File: src/rtl/alu_result_stage.sv
// ALU result stage: condition evaluation against the architectural NZCV register,
// flag update, squash counting and a small writeback FIFO with valid/ready on both sides.
module alu_result_stage #(
  parameter int DATA_W = 32,
  parameter int RD_W   = 4,
  parameter int DEPTH  = 2,
  parameter int CNT_W  = 16
) (
  input  logic              clk,
  input  logic              rst,
  input  logic              in_valid,
  output logic              in_ready,
  input  logic [DATA_W-1:0] in_result,
  input  logic              in_n,
  input  logic              in_z,
  input  logic              in_c,
  input  logic              in_v,
  input  logic              in_set_flags,
  input  logic              in_wb_en,
  input  logic [RD_W-1:0]   in_rd,
  input  logic [3:0]        in_cond,
  output logic              cond_pass,
  output logic              out_valid,
  input  logic              out_ready,
  output logic [DATA_W-1:0] out_result,
  output logic [RD_W-1:0]   out_rd,
  output logic [3:0]        flags_nzcv,
  output logic [CNT_W-1:0]  squash_cnt
);

  localparam int PTR_W = (DEPTH > 2) ? $clog2(DEPTH) : 1;
  localparam int CNT_BITS = $clog2(DEPTH + 1);
  localparam logic [CNT_BITS-1:0] DEPTH_C = CNT_BITS'(DEPTH);

  typedef enum logic [3:0] {
    COND_EQ = 4'd0,  COND_NE = 4'd1,  COND_CS = 4'd2,  COND_CC = 4'd3,
    COND_MI = 4'd4,  COND_PL = 4'd5,  COND_VS = 4'd6,  COND_VC = 4'd7,
    COND_HI = 4'd8,  COND_LS = 4'd9,  COND_GE = 4'd10, COND_LT = 4'd11,
    COND_GT = 4'd12, COND_LE = 4'd13, COND_AL = 4'd14, COND_NV = 4'd15
  } cond_e;

  logic [3:0]              nzcv;
  logic [CNT_BITS-1:0]     count;
  logic [PTR_W-1:0]        wr_ptr;
  logic [PTR_W-1:0]        rd_ptr;
  logic [DATA_W+RD_W-1:0]  mem [DEPTH];
  logic                    acc;
  logic                    push;
  logic                    pop;
  logic                    f_n, f_z, f_c, f_v;

  assign {f_n, f_z, f_c, f_v} = nzcv;

  // NOTE: every signal assigned in always_comb gets a default first so no latch is inferred.
  always_comb begin
    cond_pass = 1'b1;
    case (cond_e'(in_cond))
      COND_EQ: cond_pass = f_z;
      COND_NE: cond_pass = !f_z;
      COND_CS: cond_pass = f_c;
      COND_CC: cond_pass = !f_c;
      COND_MI: cond_pass = f_n;
      COND_PL: cond_pass = !f_n;
      COND_VS: cond_pass = f_v;
      COND_VC: cond_pass = !f_v;
      COND_HI: cond_pass = f_c && !f_z;
      COND_LS: cond_pass = !f_c || f_z;
      COND_GE: cond_pass = (f_n == f_v);
      COND_LT: cond_pass = (f_n != f_v);
      COND_GT: cond_pass = !f_z && (f_n == f_v);
      COND_LE: cond_pass = f_z || (f_n != f_v);
      default: cond_pass = 1'b1;
    endcase
  end

  // Room is judged on the registered count only, so a same-cycle pop never frees a slot.
  assign in_ready  = !rst && (count < DEPTH_C);
  assign out_valid = !rst && (count != '0);
  assign acc       = in_valid && in_ready;
  assign push      = acc && cond_pass && in_wb_en;
  assign pop       = out_valid && out_ready;

  assign out_result = out_valid ? mem[rd_ptr][DATA_W+RD_W-1:RD_W] : '0;
  assign out_rd     = out_valid ? mem[rd_ptr][RD_W-1:0] : '0;
  assign flags_nzcv = nzcv;

  // NOTE: sequential state uses non-blocking assignments so all registers update together.
  always_ff @(posedge clk) begin
    if (rst) begin
      nzcv       <= '0;
      count      <= '0;
      wr_ptr     <= '0;
      rd_ptr     <= '0;
      squash_cnt <= '0;
    end else begin
      if (acc && cond_pass && in_set_flags)
        nzcv <= {in_n, in_z, in_c, in_v};
      if (acc && !cond_pass && (squash_cnt != '1))
        squash_cnt <= squash_cnt + CNT_W'(1);
      if (push)
        wr_ptr <= (wr_ptr == PTR_W'(DEPTH - 1)) ? '0 : wr_ptr + PTR_W'(1);
      if (pop)
        rd_ptr <= (rd_ptr == PTR_W'(DEPTH - 1)) ? '0 : rd_ptr + PTR_W'(1);
      case ({push, pop})
        2'b10:   count <= count + CNT_BITS'(1);
        2'b01:   count <= count - CNT_BITS'(1);
        default: count <= count;
      endcase
    end
  end

  // NOTE: the storage array has no reset; count and pointers alone decide what is valid.
  always_ff @(posedge clk) begin
    if (push)
      mem[wr_ptr] <= {in_result, in_rd};
  end

endmodule

File: config.mk
export PLATFORM = asap7
export DESIGN_NAME = alu_result_stage
export DESIGN_NICKNAME = d
export VERILOG_FILES = /design/src/rtl/alu_result_stage.sv
export SDC_FILE = /design/constraint.sdc
export NUM_CORES = 1
export LEC_CHECK = 0
export ABC_CLOCK_PERIOD_IN_PS = 343
export BUFFER_PORTS_ARGS = -buffer_cell BUFx2_ASAP7_75t_R
export CAP_MARGIN = 20
export CELL_PAD_IN_SITES_DETAIL_PLACEMENT = 0
export CELL_PAD_IN_SITES_GLOBAL_PLACEMENT = 1
export CORE_MARGIN = 1.5
export CORE_UTILIZATION = 45
export CORNER = BC
export CTS_BUF_LIST = BUFx2_ASAP7_75t_R BUFx4_ASAP7_75t_R BUFx8_ASAP7_75t_R
export CTS_CLUSTER_SIZE = 25
export DETAILED_ROUTE_END_ITERATION = 8
export PLACE_DENSITY_LB_ADDON = 0.1
export SYNTH_ARGS = -nofsm -noshare
export SYNTH_HDL_FRONTEND = slang
export SYNTH_SLANG_ARGS = --single-unit
export TNS_END_PERCENT = 20
File: constraint.sdc
# times in ps, capacitances in fF
create_clock -name clk -period 343 [get_ports clk]
set_input_delay 0 -clock clk [delete_from_list [all_inputs] [get_ports clk]]
set_output_delay 0 -clock clk [all_outputs]
set_load 0.5 [all_outputs]
* After elaboration in Yosys (flattened, before gate mapping) *
Memories as Yosys holds them, arrays and structs flattened. A register that Yosys moved wholly into a read port is not among the register bits.
Cells that the tools add are included.

word-level totals
  register bits = 24
  latch bits = 0
  bits in writable memories = 72
  ROM bits = 0
  output and inout port bits = 59
  word-level logic and storage cells = 62
  memories kept = 1

operators by class
  add/sub/neg operators = 5
  $mul = 0
  div/mod/pow operators = 0
  order comparisons = 1
  equal/unequal tests = 18
  shift operators = 0
  multiplexer cells = 10
  bitwise gates (word level) = 0
  reductions and logical operators = 22

memories
  name  words  width  rd ports  clocked after memory_dff  wr ports  RTL line  RTL
  mem   2      36     1         1                         1         46        logic [DATA_W+RD_W-1:0] mem [DEPTH];

operator list
  kind                     count
  $mux W32                 1
  $eq A4 B4 Y1 const B     6
  $add A16 B1 Y16 const B  1
  $eq A4 B3 Y1 const B     4
  $ne A16 B16 Y1 const B   1
  $pmux W1 S14             1
  $logic_and A1 B1 Y1      11
  $eq A4 B2 Y1 const B     2
  $logic_not A1 Y1         6
  $mux W1                  6
  $eq A4 B1 Y1 const B     1
  $logic_not A4 Y1         1
  $mux W4                  1
  $pmux W2 S2              1
  $reduce_bool A2 Y1       2
  $add A1 B1 Y1 const B    2
  $add A2 B1 Y2 const B    1
  $eq A2 B1 Y1 const B     1
  $eq A2 B2 Y1 const B     1
  $logic_or A1 B1 Y1       2
  $lt A2 B2 Y1 const B     1
  $sub A2 B1 Y2 const B    1
  $eq A1 B1 Y1             1
  $ne A1 B1 Y1             1

* Longest topological paths before layout *
  word-level depth = 7
  depth in mapped cells = 10
  mapped depth without buffers = 8

* Least setup slack after synthesis *
OpenSTA, ideal clock, no wires.

  path kind = flip-flop to flip-flop
  from = register squash_cnt[2]
  to = register squash_cnt[9]
  library setup time = 15.2 ps
  data arrival time = 254.1 ps
  setup slack = 73.7 ps
  stages on the path, launching flop included = 9
  buffers on the path = 1
  clock period less this slack = 269.3 ps
  cells stage by stage = DFFHQNx1 OR5x1 OR5x1 OR4x2 NOR2x2 OR3x1 BUFx6f OR3x4 AND3x2

on the way
  cells in the longest elaborated chain, start to end = 2
  elaborated cells on any way between the ends = 3
  those cells by class = add/sub: 1; eq/ne: 1; reduce/logical: 1

RTL lines
  element                                                  RTL line  RTL
  start, declared                                          28        output logic [CNT_W-1:0] squash_cnt
  start signal, assigned                                   99        squash_cnt <= squash_cnt + CNT_W'(1);
  branches (longest 2 deep; another with $add A16 B1 Y16)  -

Parallel ways; which one is timed is not known.
A chain may end at the register's enable or synchronous reset.

* Worst setup path in the final report *
Ends and elaborated chain as after synthesis.

==> metrics.md <==
| Metric | Value |
|---|---|
| All-Layer GR Usage | `7.80%` |
| Layout area overhead | `35.8%` |
| Routed len/inst | `1.63 µm` |
| Setup bufs post-CTS | `0` |
| Worst-Margin Slew | `108 ps` |
| Number of synthesized register bits | `97` |
| WP data required | `384 ps` |
| Vias/cell | `6.08` |
| Most common flop cell mapped by yosys | `DFFHQNx1` |
| Share of post-route cells with drive strength above 1 | `59.4%` |
| Dpl ws | `48.3 ps` |
| FF/Latch Area | `28.3 µm²` |
| Clock Path Buffers | `2` |
| Cell area after layout | `92.2 µm²` |
| Mapped Cells | `527` |
| Yosys warns | `1` |
| CP Max Fanout | `10` |
| Hold crit path type | `primary input to flop` |
| Gr ovfl total | `0` |
| Die Y | `15.3 µm` |
| Port bufs | `108` |
| Area of the core | `149 µm²` |
| Avg Inst Size Synth | `0.129 µm²` |
| DP HPWL | `962 µm` |
| Clock tree sinks | `97` |
| Final min period | `295 ps` |
| Die footprint | `234 µm²` |
| Syn Nets | `577` |
| Layout Cells excl Fill | `903` |
| Hold Violations, Final | `0` |
| CTS tree | `built` |
| Vias in the first global route | `5,357` |
| Final period utilization | `85.9%` |
| Final Wtd Congestion | `0.529` |
| Setup TNS | `0 ps` |
| Yosys cell types | `32` |
| FILL cells | `852` |
| Cells after DPL | `701` |
| Max Cap Viol | `0` |
| Setup CP Type | `flop to flop` |
| Endpoint type of the worst setup path | `flop` |
| Mapped Area | `67.9 µm²` |
| Initial Util | `45.6%` |
| Total Power | `1.17 mW` |
| Maximum clock frequency | `3390 MHz` |
| Power Dens Cells | `12,700 nW/µm²` |
| Top cell type's share of synthesized area | `41.7%` |
| Hold_ws | `2.26 ps` |
| Cell accounting for the most synthesized area | `DFFHQNx1` |
| Largest net degree at the start of global routing | `43` |
| DR pass1 iterations | `3` |
| Num ports | `109` |
| Starting DRT DRC Count | `105` |
| Worst-Skew Late Latency | `49 ps` |
| Peak supply drop | `3.16 mV` |
| FFs w/ async S/R, synth | `0%` |
| Post-CTS sizing | `0` |
| Final worst setup slack | `48.2 ps` |
| Synth area leaders | `DFFHQNx1, NAND2x1, OA21x2, OA211x2, INVx1` |
| TritonCTS Buffers | `9` |
| Slew margin rel. | `66.3%` |
| DR DRC count | `0` |
| Worst EP arrival | `336 ps` |
| Final slew viol count | `0` |
| Placed cell area | `76.9 µm²` |
| Clock Pin Slew Worst Setup and Hold Paths | `20 ps` |
| Crit path launch type | `flop` |
| Leakage power | `61.3 nW` |
| RSZ-0062 raised after global routing | `no` |
| Area of the multi-input gates | `34.1 µm²` |
| First-pass GRT wire length | `2.37 mm` |
| ANT nets after route | `0` |
| Rows | `45` |
| Via count | `5,487` |
| Max Clock Skew | `3.41 ps` |
| Final setup violation count | `0` |
| Status | `completed` |
| Clock Tree Root | `BUFx4` |
| Final nets | `858` |
| Post-synthesis sequential area ratio | `41.7%` |
| Htree depth | `3` |
| Ant. Diodes | `0` |
| Routed wire length | `1.47 mm` |
| Final core occ | `61.9%` |
| Die width | `15.3 µm` |
==> per-layer routing <==
layer | GRT usage, % | wire length, µm | share of wire, % | vias to the layer above
M2 | 16.2 | 560 | 38 | 2896
M6 | 0 | 0 | 0 | 0
M3 | 15.6 | 720 | 49 | 214
M5 | 3.75 | 84 | 5.7 | 0
M1 | - | - | - | 2303
M7 | 0 | 0 | 0 | -
M4 | 2.53 | 105 | 7.1 | 74
==> state kept, by name (all words and copies together), names as in the netlist, named ones only <==
register / cells
mem: 72
rd_ptr: 1
squash_cnt: 16
count: 2
flags_nzcv: 4
wr_ptr: 1
==> final timing paths <==
path / startpoint / endpoint / slack (ps) / cells past startpoint
max: squash_cnt[2] / squash_cnt[9] / 48 / 7
min: in_result[30] / mem[1][34] / 2 / 5
max reg2reg: squash_cnt[2] / squash_cnt[9] / 48 / 7
min reg2reg: mem[1][30] / mem[1][30] / 45 / 2
==> critical path, cell delays in order (launching register included) <==
cell,delay (ps)
DFFHQNx1,51
OR5x1,46
OR5x1,47
OR4x2,40
NOR2x2,18
OR3x1,37
OR3x4,27
AND3x2,19
==> cells by family after synthesis <==
family / share of synthesized area, %
AO/OA/AOI/OAI: 25.6
XOR/XNOR: 1.42
buffers and inverters: 8.08
flip-flops: 41.7
AND/OR/NAND/NOR: 23.2
==> area by class of cell <==
class | instances | area share, %
multi-input combinational | 330 | 37.0
sequential | 97 | 30.7
timing repair buffer | 305 | 24.5
inverter | 65 | 3.10
tap | 90 | 2.85
clock buffer | 14 | 1.72
clock inverter | 2 | 0.142
==> power breakdown <==
part,leakage [nW],switching [mW],internal (mW)
Clock,1.31,0.139,0.112
Combinational,46.1,0.106,0.206
Sequential,13.9,0.0592,0.546
==> cells in the final DEF (no fill, tap or decap), drive strengths merged <==
cell,n
OAI21,3
AO221,1
OR3,9
XNOR2,6
AND2,10
AND3,7
OA211,47
NOR2,9
OA31,2
AO21,15
AOI221,1
OA21,75
NAND3,3
OR5,3
OR2,3
OR4,5
AO31,3
AND5,1
INV,67
AOI21,5
BUF,319
NOR3,1
DFFHQN,97
NAND2,117
AND4,1
AOI211,3
==> synthesized netlist by cell type, types with 5 or more instances <==
library cell  number
AO21x1            15
OR3x1              6
AND2x2            10
XNOR2x2            6
DFFHQNx1          97
BUFx2             34
AND3x1             5
NAND2x1          117
AOI21x1            5
INVx1             64
OR4x2              5
NOR2x1             8
OA211x2           47
OA21x2            75
==> what timing repair did <==
action,4_1_cts,5_1_grt
endpoints found under the hold margin,85,28
setup endpoints to repair,0,0
hold buffers,145,41
No activity file was read; power rests on OpenSTA's default activity.
